==> src/rtl/ofb_xor_stage.sv <==
// ofb_xor_stage: GOST 28147-89 OFB keystream combiner for one sector.
// For each 8-byte group the gamma register is run through the external gost
// core. The result becomes the new gamma, and its bytes (MSB first) are XORed
// with the raw RAM stream into the processed RAM. Because XOR is its own
// inverse, the same pass both encrypts and decrypts.
module ofb_xor_stage #(
    parameter int ADDR_W = 12,
    parameter int DATA_W = 8
) (
    input  logic              iclk,
    input  logic              irst,
    input  logic              istart,
    input  logic              iload_iv,
    input  logic [63:0]       iiv,
    output logic              ogost_start,
    output logic [63:0]       ogost_block,
    input  logic [63:0]       igost_block,
    input  logic              igost_done,
    output logic [ADDR_W-1:0] oraddr,
    input  logic [DATA_W-1:0] irdata,
    output logic [ADDR_W-1:0] owaddr,
    output logic [DATA_W-1:0] owdata,
    output logic              owrite_en,
    output logic              obusy,
    output logic              odone
);

    typedef enum logic [2:0] {
        S_IDLE,
        S_GEN,
        S_WAIT,
        S_RD,
        S_XFER
    } state_t;

    localparam logic [ADDR_W-1:0] ADDR_ONE = ADDR_W'(1);

    state_t            state_q, state_d;
    logic [63:0]       gamma_q, gamma_d;
    logic [ADDR_W-1:0] addr_q,  addr_d;   // byte whose read data is on irdata in XFER
    logic [2:0]        lane_q,  lane_d;
    logic              done_q,  done_d;
    logic [DATA_W-1:0] ks_byte;

    // State register; reset aborts any sector in flight.
    always_ff @(posedge iclk or posedge irst) begin
        if (irst) begin
            state_q <= S_IDLE;
            gamma_q <= '0;
            addr_q  <= '0;
            lane_q  <= '0;
            done_q  <= 1'b0;
        end else begin
            state_q <= state_d;
            gamma_q <= gamma_d;
            addr_q  <= addr_d;
            lane_q  <= lane_d;
            done_q  <= done_d;
        end
    end

    // Next-state logic: one group = GEN, WAIT (gost latency), RD (prime read), 8x XFER.
    always_comb begin
        state_d = state_q;
        gamma_d = gamma_q;
        addr_d  = addr_q;
        lane_d  = lane_q;
        done_d  = 1'b0;
        unique case (state_q)
            S_IDLE: begin
                // done_q still high means the odone cycle; a start there is dropped
                if (istart && !done_q) begin
                    if (iload_iv) gamma_d = iiv;
                    addr_d  = '0;
                    state_d = S_GEN;
                end
            end
            S_GEN: begin
                // gost start is issued here; a done in this same cycle is never taken
                state_d = S_WAIT;
            end
            S_WAIT: begin
                if (igost_done) begin
                    gamma_d = igost_block;
                    state_d = S_RD;
                end
            end
            S_RD: begin
                lane_d  = '0;
                state_d = S_XFER;
            end
            S_XFER: begin
                addr_d = addr_q + ADDR_ONE;
                lane_d = lane_q + 3'd1;
                if (lane_q == 3'd7) begin
                    // address wrap after the last lane marks end of sector
                    if (addr_d == '0) begin
                        done_d  = 1'b1;
                        state_d = S_IDLE;
                    end else begin
                        state_d = S_GEN;
                    end
                end
            end
            default: state_d = S_IDLE;
        endcase
    end

    // Keystream byte for the current lane, MSB of gamma first.
    always_comb begin
        ks_byte = gamma_q[8*(7-int'(lane_q)) +: 8];
    end

    // Outputs decode straight from registered state, so reset clears them at once.
    always_comb begin
        ogost_start = (state_q == S_GEN);
        ogost_block = gamma_q;
        owrite_en   = (state_q == S_XFER);
        owaddr      = addr_q;
        owdata      = (state_q == S_XFER) ? (irdata ^ ks_byte) : '0;
        // RAM read is one cycle ahead: RD primes addr, XFER fetches the next byte
        oraddr      = (state_q == S_XFER) ? (addr_q + ADDR_ONE) : addr_q;
        odone       = done_q;
        // stay busy through the odone cycle so a start there is visibly refused
        obusy       = (state_q != S_IDLE) || done_q;
    end

endmodule
==> config.mk <==
export PLATFORM = ihp-sg13g2
export DESIGN_NAME = ofb_xor_stage
export DESIGN_NICKNAME = d
export VERILOG_FILES = /design/src/rtl/ofb_xor_stage.sv
export SDC_FILE = /design/constraint.sdc
export NUM_CORES = 1
export LEC_CHECK = 0
export BUFFER_PORTS_ARGS = -buffer_cell sg13g2_buf_2
export CORE_MARGIN = 20
export CORE_UTILIZATION = 54
export DETAILED_ROUTE_END_ITERATION = 8
export GPL_TIMING_DRIVEN = 0
export PLACE_DENSITY_LB_ADDON = 0.3
export SLEW_MARGIN = 25
export SYNTH_ARGS = -nofsm -noshare
export SYNTH_HDL_FRONTEND = slang
export SYNTH_SLANG_ARGS = --single-unit
==> constraint.sdc <==
create_clock -name iclk -period 2.7 [get_ports iclk]
set_clock_uncertainty 0.05 [all_clocks]
set_input_delay 0 -clock iclk [delete_from_list [all_inputs] [get_ports iclk]]
set_output_delay 0 -clock iclk [all_outputs]
set_load 0.02 [all_outputs]
# ---- Yosys cells after proc, flatten, opt, wreduce, memory -nomap -nowiden
# Cells that the tools add are included.
dict set report word_totals {
  inputBits 141
  reg_bits 83
  out_inout_bits 100
}
dict set report classes {
  n_addsub 3
  bitwise_logic 1
  n_reduce_logical 12
  n_mux 17
  n_shift 1
  eq_ne 9
}
# cell n
set op_table {}
lappend op_table {{$mux W64} 3}
lappend op_table {{$pmux W64 S2} 1}
lappend op_table {{$shiftx A64 B7 Y8} 1}
lappend op_table {{$mux W12} 2}
lappend op_table {{$pmux W12 S2} 1}
lappend op_table {{$pmux W3 S5} 1}
lappend op_table {{$add A12 B1 Y12 const B} 1}
lappend op_table {{$logic_not A12 Y1} 1}
lappend op_table {{$mux W3} 3}
lappend op_table {{$mux W8} 1}
lappend op_table {{$xor A8 B8 Y8} 1}
lappend op_table {{$eq A3 B2 Y1 const B} 2}
lappend op_table {{$eq A3 B3 Y1 const B} 2}
lappend op_table {{$ne A2 B2 Y1 const B} 3}
lappend op_table {{$pmux W3 S2} 1}
lappend op_table {{$reduce_bool A2 Y1} 3}
lappend op_table {{$mux W1} 4}
lappend op_table {{$reduce_and A4 Y1} 1}
lappend op_table {{$sub A3 B3 Y4 const A} 1}
lappend op_table {{$add A3 B1 Y3 const B} 1}
lappend op_table {{$eq A3 B1 Y1 const B} 1}
lappend op_table {{$logic_not A3 Y1} 1}
lappend op_table {{$reduce_and A3 Y1} 1}
lappend op_table {{$reduce_bool A3 Y1} 1}
lappend op_table {{other kinds (5)} 5}

# ---- Depth between registers and ports, before layout
# Gate-level depths: netlist of run 1.
dict set report logic_depth {
  depth_word 5
  depth_mapped 8
  ltp_nobuf 5
}

# ---- Worst setup path after synthesis of run 1
# No wires, ideal clock.
dict set report synth_path {
  path_type {reg-to-reg}
  from {register addr_q[1], in the netlist owaddr[1]}
  to {register state_q[0]}
  stages_incl_launch_ff 8
  path_buffers 3
  setup_slack_ns 1.552
  required_time_ns 2.530
  arrival_ns 0.978
  setup_time_ns 0.120
  path_cell_list {dfrbpq_1 -> buf_8 -> and4_1 -> buf_8 -> and3_1 -> buf_4 -> and4_1 -> nor3_1}
}
dict set report synth_between {
  elab_chain_cells 5
}
# item line
set synth_rtl {}
lappend synth_rtl {{start, declared} 40} ;# logic [ADDR_W-1:0] addr_q, addr_d;
lappend synth_rtl {{start signal, assigned} 56} ;# addr_q <= addr_d;
lappend synth_rtl {{$add A12 B1 Y12} 93} ;# addr_d = addr_q + ADDR_ONE;
lappend synth_rtl {{$logic_not A12 Y1} 97} ;# if (addr_d == '0) begin
lappend synth_rtl {{$mux W1} 97}
lappend synth_rtl {{$mux W3} 95} ;# if (lane_q == 3'd7) begin
lappend synth_rtl {{$pmux W3 S5} 69} ;# unique case (state_q)
lappend synth_rtl {{end signal, assigned} 54} ;# state_q <= state_d;
lappend synth_rtl {{end, declared} 38} ;# state_t state_q, state_d;
# No other way between the ends. The select of a mux whose other input is x is not followed.
# A chain may end at the register's enable or synchronous reset.

# ---- Final worst setup path of run 1
dict set report layout_path {
  from {register state_q[1]}
  to {register gamma_q[51], in the netlist ogost_block[51]}
}
dict set report layout_between {
  elab_chain_cells 3
  elab_cells_between_ends 8
  classes_between {4 x eq/ne; 1 x mux; 3 x reduce/logical}
}
# item line
set layout_rtl {}
lappend layout_rtl {{$eq A3 B2 Y1 / $logic_not A3 Y1 (equally long branches)} 69}
lappend layout_rtl {{$ne A2 B2 Y1 (no line) / $reduce_bool A2 Y1 (equally long branches)} -}
lappend layout_rtl {{$reduce_and A4 Y1 (no line)} -}
lappend layout_rtl {{end signal, assigned} 55} ;# gamma_q <= gamma_d;
lappend layout_rtl {{end, declared} 39} ;# logic [63:0] gamma_q, gamma_d;
# Parallel ways exist; a longest one is shown, timed or not.

==> results.yml, run 1 <==
timing:
  timing.final.crit_share: 0.727
  timing.final.setup_violations: 0
  rsz0062_at_grt: "no"
  slew-limit-headroom: 0.836
  slew_viol_final: 0
  finalCriticalPeriod_ns: 1.96
  worstMarginPinSlew_ns: 0.411
  totalNegativeSetupSlack_ns: 0
  final_worst_setup_slack_ns: 0.737
  hold_violations: 0
  number_of_max_fanout_violations_in_the_final_report: 1
  achievable_freq_mhz: 509
global_routing:
  antenna_found_initial: 0
  grt_max_degree: 17
  grt_usage: 0.151
  grt_pass1_wl_um: 46000
  grt-ovfl-total: 0
  via_count_of_the_first_global_routing_pass: 5315
worst_setup_path:
  setup.worst_path.start_class: "flip-flop"
  worst-r2r-cell-count: 9
  critical_path.reg2reg.startpoint: "state_q[1]"
  crit_start: "state_q[1]"
  path_max_fanout: 8
  critical_path.reg2reg.endpoint: "ogost_block[51]"
  endpoint_kind: "flip-flop"
  critical_path_class: "flip-flop to flip-flop"
  critical_path.endpoint: "ogost_block[51]"
  r2r_setup_slack_ns: 0.74
  worstPathRequired_ns: 2.86
  timing.critical_path.cells: "buf_2 -> buf_1 -> a22oi_1 -> or3_1 -> buf_8 -> buf_1 -> buf_8 -> buf_1 -> mux2_1"
  max_stage_delay_on_crit_path_ns: 0.30
  critical_path_arrival_ns: 2.12
  crit_path_frequent_cell: "sg13g2_buf_1"
  critPathSlowestCell: "sg13g2_buf_1"
drt:
  drt_first_iter_violations: 366
  metal4WireLength_um: 2320
  totalWireLength_um: 32400
  vias: 5307
  route.detailed.drc: 0
  viasPerCell: 6.30
  drt_pass1_iterations: 5
  post_route_ant_nets: 0
  detail_route.wirelength.metal2_um: 17000
  wl_metal3_um: 13000
  route.detailed.wl_per_inst_um: 38.5
run_status:
  violations: "fanout limit"
  run_status: "finished, violations left"
pwr:
  netSwitchingFraction: 0.311
  p_sw_uw: 2100
  part_of_the_total_power_dissipated_in_sequential_elements: 0.402
  leakagePower_uw: 0.295
  combPwrFrac: 0.477
  power.density_cell_area_nw_per_um2: 478
  peakVddDrop_mv: 3.58
  power.internal_uw: 4640
  share_clk_of_total_power: 0.120
logic_synthesis:
  syn_avg_cell_area_um2: 22.5
  synth-warning-count: 1
  post_synth_and_or_nand_nor_area_fraction: 0.0704
  synth_comb_area_leader: "multiplexers"
  synth.area.mux_share: 0.341
  synth_nets: 545
  synth_compound_area_frac: 0.0344
  number_of_distinct_library_cells_after_synthesis: 33
  synth.ff_latch_count: 83
  yosysSeqAreaShare: 0.448
  synthXorXnorAreaFrac: 0.0352
  netlist_area_um2: 9070
  postSynthCellCount: 404
layout:
  filler_cell_count: 446
  nNetsFinal: 972
  n_antenna_cell: 0
  final_layout_size_suffix_gt1_frac: 0.353
  areaGrowthSynthToFinish_pct: 55.5
hold_path:
  worst_hold_path_type: "input port to flip-flop"
place:
  gp_routability_congestion: 0.632
  buffer_ports.inserted: 240
  hpwl_um: 21300
  placement.setup.worst_slack_ns: 0.828
die:
  die_w_um: 170
  start_util: 0.563
  die_y_um: 170
  placementRows: 33
  design.core.area_um2: 16100
  design.portCount: 241
  design.die.area_um2: 28800
  num_tap_cells: 0
clock_network:
  worst_skew_pair.late_latency_ns: 0.33
  clock_tree.buffer_depth: 2
  post_cts_resized: 0
  tritoncts: "built"
  cts_sinks: 83
  h-tree-depth: 4
  clk_pin_slew_worst_paths_ns: 0.04
  clock_tree.root_cell: "sg13g2_buf_4"
  cts_bufs_inserted: 17
run:
  timing.max_cap.violations: 0
-- sequential cells by signal, indices dropped and copies added (netlist names) --
register,cells
ogost_block,64
owaddr,12
lane_q,3
state_q,3
odone,1
-- power groups by stage --
stage                     Clock (uW)  Sequential [uW]  Combinational [uW]
final                            812             2710                3220
after global routing             855             2750                3370
after CTS                        797             2670                3110
after detailed placement           0             2680                2730
after global placement             0             2660                2610
after floorplan                    0             2890                1510
-- kinds of logic (layout without fill, tap and decap cells) --
group / Yosys count / in the layout
AO/OA/AOI/OAI: 30 / 30
XOR/XNOR: 22 / 22
buffers and inverters: 47 / 485
flip-flops: 83 / 83
multiplexers: 153 / 153
AND/OR/NAND/NOR: 69 / 69
-- cell usage after synthesis (all sizes together) --
master,instances,share of area
a21o,6,0.0084
a21oi,7,0.0070
a221oi,1,0.0016
a22oi,7,0.0084
and2,4,0.0040
and3,1,0.0014
and4,4,0.0066
buf,38,0.064
dfrbpq,83,0.45
inv,9,0.0068
mux2,137,0.27
mux4,16,0.067
nand2,13,0.012
nand2b,5,0.0050
nand3,5,0.0050
nand4,5,0.0060
nor2,19,0.016
nor2b,4,0.0044
nor3,7,0.0078
o21ai,9,0.0090
or3,1,0.0014
or4,1,0.0016
xnor2,18,0.029
xor2,4,0.0064
-- critical path: cells and delay by family, from the launching register on --
kind            cells  cell delay (ns)
compound gates      1             0.12
simple gates        1             0.11
flops               1             0.20
mux                 1             0.25
buf+inv             6             1.11
-- cells in the final DEF, fill, tap and decap left out, types with 5 or more instances in the layout --
cell                    n
sg13g2_dfrbpq_1        83
sg13g2_nand3_1          5
sg13g2_buf_1           44
sg13g2_xnor2_1         18
sg13g2_a21oi_1          7
sg13g2_buf_8           30
sg13g2_inv_1           21
sg13g2_nor2_1          18
sg13g2_dlygate4sd3_1  130
sg13g2_a22oi_1          7
sg13g2_o21ai_1          9
sg13g2_nand4_1          5
sg13g2_nand2_1         10
sg13g2_mux2_1         137
sg13g2_buf_2          250
sg13g2_a21o_1           6
sg13g2_nand2b_1         5
sg13g2_buf_4            9
sg13g2_mux4_1          16
sg13g2_nor3_1           6
-- metal layers --
layer   part of all wire  up-vias  track usage
Metal1                 -     2405            -
Metal2              0.52     2593        0.412
Metal3              0.40      305        0.207
Metal4             0.072        4       0.0101
Metal5            0.0011        -            0
-- stage by stage --
stage / total power (uW) / utilization / std cells / hold WS (ns) / area (um^2)
6_report: 6740 / 0.876 / 842 / 0.148 / 14100
5_1_grt: 6980 / 0.876 / 842 / 0.164 / 14100
4_1_cts: 6570 / 0.876 / 842 / 0.123 / 14100
3_5_place_dp: 5420 / 0.716 / 682 / 0.143 / 11500
3_3_place_gp: 5270 / 0.699 / 644 / 0.150 / 11300
2_1_floorplan: 4410 / - / 404 / 0.0675 / 9070
-- worst min path at each step --
stage / startpoint / to / depth (start not counted)
3_5_place_dp: igost_done / state_q[0] / 3
2_1_floorplan: igost_done / state_q[0] / 2
3_3_place_gp: igost_done / state_q[0] / 3
6_report: iload_iv / ogost_block[42] / 6
5_1_grt: iload_iv / ogost_block[42] / 6
4_1_cts: iload_iv / ogost_block[41] / 6
-- layout make-up --
cell class                      count  area [um^2]  share of cell area
Buffer                             38          581              0.0411
Inverter                            9         61.7             0.00437
Multi-Input combinational cell    274         4370               0.309
Clock buffer                       17          392              0.0278
Clock inverter                     13         70.8             0.00501
Sequential cell                    83         4070               0.288
Timing Repair Buffer              408         4580               0.324
-- repair_timing --
action | CTS | global route
setup endpoints to repair | 0 | 0
hold buffers | 130 | 0
setup buffers | 0 | 0
hold endpoints to repair | 65 | 0
Note: power is estimated with default switching activity, not from simulation.
==> run 2, diff against run 1 <==
--- a/config.mk
+++ b/config.mk
@@ -5,9 +5,10 @@
 export SDC_FILE = /design/constraint.sdc
 export NUM_CORES = 1
 export LEC_CHECK = 0
+export ABC_AREA = 1
 export BUFFER_PORTS_ARGS = -buffer_cell sg13g2_buf_2
 export CORE_MARGIN = 20
-export CORE_UTILIZATION = 54
+export CORE_UTILIZATION = 49
 export DETAILED_ROUTE_END_ITERATION = 8
 export GPL_TIMING_DRIVEN = 0
 export PLACE_DENSITY_LB_ADDON = 0.3
==> constraint.sdc (replaced) <==
create_clock -name iclk -period 2.04 [get_ports iclk]
set_clock_uncertainty 0.05 [all_clocks]
set_input_delay 0 -clock iclk [delete_from_list [all_inputs] [get_ports iclk]]
set_output_delay 0 -clock iclk [all_outputs]
set_load 0.02 [all_outputs]
==> run 2 against run 1 <==
  * Sequential power is 30% higher
  * Largest cell class unchanged
  * Clock-buffer cell count stayed put
  * Global-route usage shrank 0.23 points
  * Hold slack worse by 0.087 ns
  * Largest power group unchanged
  * The flow still finishes with violations (fanout limit)
==> results.yml, run 2 <==
run:
  timing.max_cap.violations: 0
place:
  placement.setup.worst_slack_ns: 0.340
  hpwl_um: 23400
  post-place-cells: 915
  buffer_ports.inserted: 240
  gp_routability_congestion: 0.626
layout:
  n_antenna_cell: 0
  final_layout_size_suffix_gt1_frac: 0.252
  final-instance-count-excl-fill: 1078
  mostFrequentLayoutCell: "sg13g2_buf_2"
  filler_cell_count: 672
  mostFrequentLayoutCells: "247 x sg13g2_buf_2, 131 x sg13g2_dlygate4sd3_1, 126 x sg13g2_o21ai_1, 101 x sg13g2_a21oi_1, 91 x sg13g2_buf_1"
  areaGrowthSynthToFinish_pct: 60.7
  largest_reg_flops: 64
  nNetsFinal: 1208
logic_synthesis:
  synth.ff_latch_count: 83
  yosys-top-cells-area: "sg13g2_dfrbpq_1 47%, sg13g2_o21ai_1 13%, sg13g2_a21oi_1 11%"
  synth_nets: 761
  netlist_area_um2: 8570
  yosysSeqAreaShare: 0.474
  dominantRegCellSynth: "sg13g2_dfrbpq_1"
  post-synth-top-count-cell: "sg13g2_o21ai_1"
  synth_largest_type_area_fraction: 0.474
  synthDominantAreaCellType: "sg13g2_dfrbpq_1"
  number_of_distinct_library_cells_after_synthesis: 21
  syn_avg_cell_area_um2: 13.8
  synth-warning-count: 1
  synth_commonest_cells: "126 x sg13g2_o21ai_1, 101 x sg13g2_a21oi_1, 89 x sg13g2_nor2_1"
  postSynthCellCount: 620
worst_setup_path:
  worstPathBufferInverterCount: 5
  endpoint_kind: "output port"
  crit_start: "lane_q[1]"
  timing.critical_path.cells: "buf_2 -> buf_1 -> nor2_1 -> buf_1 -> buf_1 -> a221oi_1 -> o21ai_1 -> a21oi_1 -> nor3_1 -> buf_2"
  critical_path.reg2reg.startpoint: "state_q[0]"
  path_max_fanout: 8
  crit_path_frequent_cell: "sg13g2_buf_1"
  setup.worst_path.start_class: "flip-flop"
  critical_path_class: "flip-flop to output port"
  critPathSlowestCell: "sg13g2_buf_1"
  worstPathRequired_ns: 1.99
  max_stage_delay_on_crit_path_ns: 0.21
  critical-path-top-delay-family: "buffers and inverters"
  critical_path_arrival_ns: 1.88
timing:
  timing.final.setup_violations: 0
  hold_violations: 0
  slew_viol_final: 0
  number_of_max_fanout_violations_in_the_final_report: 1
  final_worst_setup_slack_ns: 0.108
  slew-limit-headroom: 0.891
  finalCriticalPeriod_ns: 1.93
  rsz0062_at_grt: "no"
  achievable_freq_mhz: 518
  worstMarginPinSlew_ns: 0.274
  timing.final.crit_share: 0.947
drt:
  vias: 6752
  route.detailed.wl_per_inst_um: 30.6
  post_route_ant_nets: 0
  route.detailed.drc: 0
  drt_first_iter_violations: 531
  drt_pass1_iterations: 5
  totalWireLength_um: 33000
  viasPerCell: 6.26
die:
  die_y_um: 172
  start_util: 0.505
  placementRows: 34
  num_tap_cells: 0
  die_w_um: 172
  design.core.area_um2: 17000
  design.die.area_um2: 29700
  design.portCount: 241
global_routing:
  grt_pass1_wl_um: 47700
  grt_max_degree: 17
  grt_usage: 0.148
  via_count_of_the_first_global_routing_pass: 6360
  antenna_found_initial: 0
  grt-ovfl-total: 0
pwr:
  power.density_cell_area_nw_per_um2: 655
  leakagePower_uw: 0.331
  peakVddDrop_mv: 9.77
clock_network:
  clock_tree.root_cell: "sg13g2_buf_4"
  tritoncts: "built"
  h-tree-depth: 4
  cts_bufs_inserted: 17
  clock_tree.buffer_depth: 2
  clk_pin_slew_worst_paths_ns: 0.04
  worst_skew_pair.late_latency_ns: 0.34
  cts_sinks: 83
  postCtsSetupBuffers: 0
hold_path:
  worst_hold_path_type: "input port to async pin"
run_status:
  violations: "fanout limit"
  run_status: "finished, violations left"
==> run 2: through the flow <==
step	util	cell area [um^2]	TNS (ns)	hold WS [ns]	power (uW)
6_report	0.812	13800	0	0.0613	9020
5_1_grt	0.812	13800	0	0.0750	9470
4_1_cts	0.811	13800	0	0.0692	8800
3_5_place_dp	0.657	11200	0	0.162	7130
3_3_place_gp	0.634	10800	-13.07	0.157	6790
2_1_floorplan	-	8570	0	0.0571	5520
==> run 2: cell families after synthesis <==
family	Yosys count	synth area share
AND/OR/NAND/NOR	214	0.205
buffers and inverters	88	0.0664
XOR/XNOR	1	0.00169
AO/OA/AOI/OAI	233	0.250
multiplexers	1	0.00212
flip-flops	83	0.474
==> run 2: final cells by class <==
| cell class | count | area (um^2) | area share |
|---|---|---|---|
| plain buffers | 42 | 314 | 0.0228 |
| clock buffers | 17 | 392 | 0.0284 |
| multi-input cells | 449 | 3940 | 0.286 |
| flip-flops and latches | 83 | 4070 | 0.295 |
| inverters | 46 | 256 | 0.0186 |
| clock inverters | 13 | 70.8 | 0.00514 |
| repair buffers | 428 | 4740 | 0.344 |
==> run 2: timing repair <==
| action | 4_1_cts | 5_1_grt |
|---|---|---|
| endpoints found under the hold margin | 67 | 0 |
| hold buffers | 131 | 0 |
| resized for setup | 0 | 4 |
| setup endpoints to repair | 0 | 36 |
==> run 2: power by group <==
part | internal, uW | switching [uW]
registers | 3140 | 381
clock network | 611 | 459
logic | 1850 | 2580
total | 5600 | 3420
==> run 2: path summary, 6_finish.rpt <==
path                                    to  depth (start not counted)  slack, ns
max                              owdata[1]                         10       0.11
min                              owaddr[6]                          3       0.06
max reg2reg                ogost_block[44]                         11       0.13
min reg2reg                ogost_block[50]                          2       0.27
max in group asynchronous  ogost_block[44]                          5       1.32
min in group iclk          ogost_block[52]                          6       0.12
==> run 2: layer usage <==
metal / GRT usage / up-vias / wire [um]
Metal2: 0.397 / 3167 / 16400
Metal4: 0.0269 / 4 / 3950
Metal1: - / 3056 / -
Metal5: 0 / - / 16
Metal3: 0.197 / 525 / 12700
==> run 2: worst min-delay path: stages <==
cell and delay, ns:
sg13g2_buf_2 0.06, sg13g2_inv_1 0.06, sg13g2_buf_1 0.19
==> run 3, diff against run 2 <==
--- a/config.mk
+++ b/config.mk
@@ -7,8 +7,7 @@
 export LEC_CHECK = 0
 export ABC_AREA = 1
 export BUFFER_PORTS_ARGS = -buffer_cell sg13g2_buf_2
-export CORE_MARGIN = 20
-export CORE_UTILIZATION = 49
+export CORE_UTILIZATION = 44
 export DETAILED_ROUTE_END_ITERATION = 8
 export GPL_TIMING_DRIVEN = 0
 export PLACE_DENSITY_LB_ADDON = 0.3
==> constraint.sdc (replaced) <==
create_clock -name iclk -period 1.7 [get_ports iclk]
set_clock_uncertainty 0.05 [all_clocks]
set_input_delay 0 -clock iclk [delete_from_list [all_inputs] [get_ports iclk]]
set_output_delay 0 -clock iclk [all_outputs]
set_load 0.02 [all_outputs]
==> run 3 against run 2 <==
  * The flow still finishes with violations (fanout limit)
  * Register-to-register slack hardly changed
  * Via count is 4.7% lower
  * Non-clock buffer count is 5 higher
  * Die area is 2.7% higher
  * Utilization is 6.0 points lower
  * Critical path depth is 1 lower
  * Sequential power is 20% higher
==> results.yml, run 3 (synthesis results as in run 2) <==
worst_setup_path:
  setup.worst_path.start_class: "flip-flop"
  critical_path_class: "flip-flop to output port"
  endpoint_kind: "output port"
  critical_path_arrival_ns: 1.55
  worstPathRequired_ns: 1.65
  critPathSlowestCell: "sg13g2_dfrbpq_1"
  worstPathBufferInverterCount: 1
  critical_path.reg2reg.endpoint: "ogost_block[29]"
  critical_path.reg2reg.startpoint: "state_q[0]"
  path_max_fanout: 4
  max_stage_delay_on_crit_path_ns: 0.21
  worst-r2r-cell-count: 9
  critical-path-top-delay-family: "simple AND/OR/NAND/NOR gates"
  timing.critical_path.cells: "nand2_2 -> nor3_2 -> nand4_1 -> nor3_2 -> nand3_1 -> nand2b_1 -> nand3_1 -> nand2_1 -> buf_2"
  r2r_setup_slack_ns: 0.12
layout:
  mostFrequentLayoutCells: "258 x sg13g2_buf_2, 129 x sg13g2_dlygate4sd3_1, 126 x sg13g2_o21ai_1, 100 x sg13g2_a21oi_1, 87 x sg13g2_nor2_1"
  multi_input_comb_area_um2: 3960
  register_area_um2: 4070
  largest_reg_flops: 64
  final_core_utilization: 0.752
  final_design_area_no_fill_um2: 14200
  areaGrowthSynthToFinish_pct: 66.2
  n_antenna_cell: 0
  mostFrequentLayoutCell: "sg13g2_buf_2"
  final_layout_size_suffix_gt1_frac: 0.271
  filler_cell_count: 805
  nNetsFinal: 1213
die:
  design.die.area_um2: 30500
  placementRows: 36
  num_tap_cells: 0
  die_w_um: 175
  design.core.area_um2: 18900
  die_y_um: 175
  design.portCount: 241
  start_util: 0.453
clock_network:
  h-tree-depth: 4
  clk_pin_slew_worst_paths_ns: 0.03
  clock_tree.root_cell: "sg13g2_buf_8"
  worst_skew_pair.late_latency_ns: 0.29
  cts_sinks: 83
  clock_tree.buffer_depth: 2
  tritoncts: "built"
  cts_bufs_inserted: 17
global_routing:
  antenna_found_initial: 0
  grt_max_degree: 17
  via_count_of_the_first_global_routing_pass: 6322
  grt-ovfl-total: 0
  grt_pass1_wl_um: 48000
  grt_usage: 0.143
hold_path:
  hold_start: "istart"
  worst_hold_path_type: "input port to flip-flop"
  worstHoldPathCells: 6
  timing.hold.worst_endpoint: "state_q[0]"
drt:
  totalWireLength_um: 32700
  wl_metal3_um: 13200
  metal4WireLength_um: 2960
  post_route_ant_nets: 0
  vias: 6432
  route.detailed.wl_per_inst_um: 30.2
  detail_route.wirelength.metal2_um: 16600
  drt_pass1_iterations: 5
  viasPerCell: 5.94
  route.detailed.drc: 0
  drt_first_iter_violations: 422
timing:
  finalCriticalPeriod_ns: 1.60
  achievable_freq_mhz: 623
  timing.final.crit_share: 0.944
  worstMarginPinSlew_ns: 0.264
  hold_violations: 0
  number_of_max_fanout_violations_in_the_final_report: 1
  slew-limit-headroom: 0.895
  timing.final.setup_violations: 0
  slew_viol_final: 0
pwr:
  power.density_cell_area_nw_per_um2: 787
  peakVddDrop_mv: 13.7
  leakagePower_uw: 0.435
run:
  timing.max_cap.violations: 0
place:
  buffer_ports.inserted: 240
  hpwl_um: 22300
  dpl_cell_area_um2: 11200
  gp_routability_congestion: 0.592
run_status:
  run_status: "finished, violations left"
  violations: "fanout limit"
-- run 3: cell count changes in the layout (fill, tap and decap cells not counted), moves of 2 or more --
cell and change:
sg13g2_buf_16 +16, sg13g2_buf_8 -14, sg13g2_buf_2 +11, sg13g2_buf_1 -10, sg13g2_buf_4 +4, sg13g2_dlygate4sd3_1 -2, sg13g2_nor2_1 -2, sg13g2_nor2_2 +2
-- run 3: per-stage QoR --
stage          TNS (ns)  hold slack, ns  setup slack (ns)  cells  power (uW)
3_3_place_gp     -49.99           0.154            -0.629    860        8240
6_report              0          0.0198            0.0952   1083       11200
4_1_cts               0       0.0000518            0.0117   1076       11000
2_1_floorplan         0          0.0571           0.00414    620        6630
3_5_place_dp          0           0.156            0.0466    917        8560
5_1_grt         -0.0839          0.0251           -0.0218   1083       11800
-- run 3: timing repair --
| item | in CTS | in global routing |
|---|---|---|
| cloned | 0 | 0 |
| resized for setup | 7 | 27 |
| setup buffers | 0 | 8 |
| pin swaps | 0 | 8 |
| hold buffers | 129 | 0 |
| setup endpoints to repair | 12 | 60 |
| endpoints found under the hold margin | 65 | 0 |
-- run 3: final cells by class --
type	count	share of cell area
repair buffers	434	0.339
flip-flops and latches	83	0.285
multi-input cells	449	0.278
clock buffers	17	0.0526
plain buffers	41	0.0216
inverters	46	0.0181
clock inverters	13	0.00497
-- run 3: where the power goes --
part	internal, uW	switching (uW)	total (uW)
combinational	1850	3010	4860
sequential	3780	462	4240
clock	1430	679	2110
total	7060	4150	11200
-- run 3: how the worst max path moves through the flow --
| stage | slack (ns) | to | from | depth (start not counted) |
|---|---|---|---|---|
| floorplan | 0.004 | lane_q[0] | irst | 1 |
| global placement | -0.63 | ogost_block[8] | irst | 2 |
| detailed placement | 0.05 | ogost_block[59] | state_q[0] | 10 |
| CTS | 0.01 | owdata[2] | lane_q[1] | 10 |
| global route | -0.02 | oraddr[6] | state_q[1] | 9 |
| finish | 0.1 | oraddr[11] | owaddr[0] | 9 |
-- run 3: worst register-to-register path: stages, from the launching register on --
cell and delay [ns]:
sg13g2_dfrbpq_1 0.18, sg13g2_nor2_1 0.08, sg13g2_inv_1 0.08, sg13g2_nor2_2 0.08, sg13g2_buf_1 0.13, sg13g2_buf_2 0.17, sg13g2_buf_1 0.12, sg13g2_o21ai_1 0.08
sg13g2_dlygate4sd3_1 0.40, sg13g2_a21oi_1 0.07
-- run 3: routing by layer --
layer / vias to the layer above / share of wire / GRT usage
Metal1: 3068 / - / -
Metal2: 2988 / 0.51 / 0.373
Metal3: 372 / 0.40 / 0.199
Metal4: 4 / 0.090 / 0.0221
Metal5: - / 0.00076 / 0
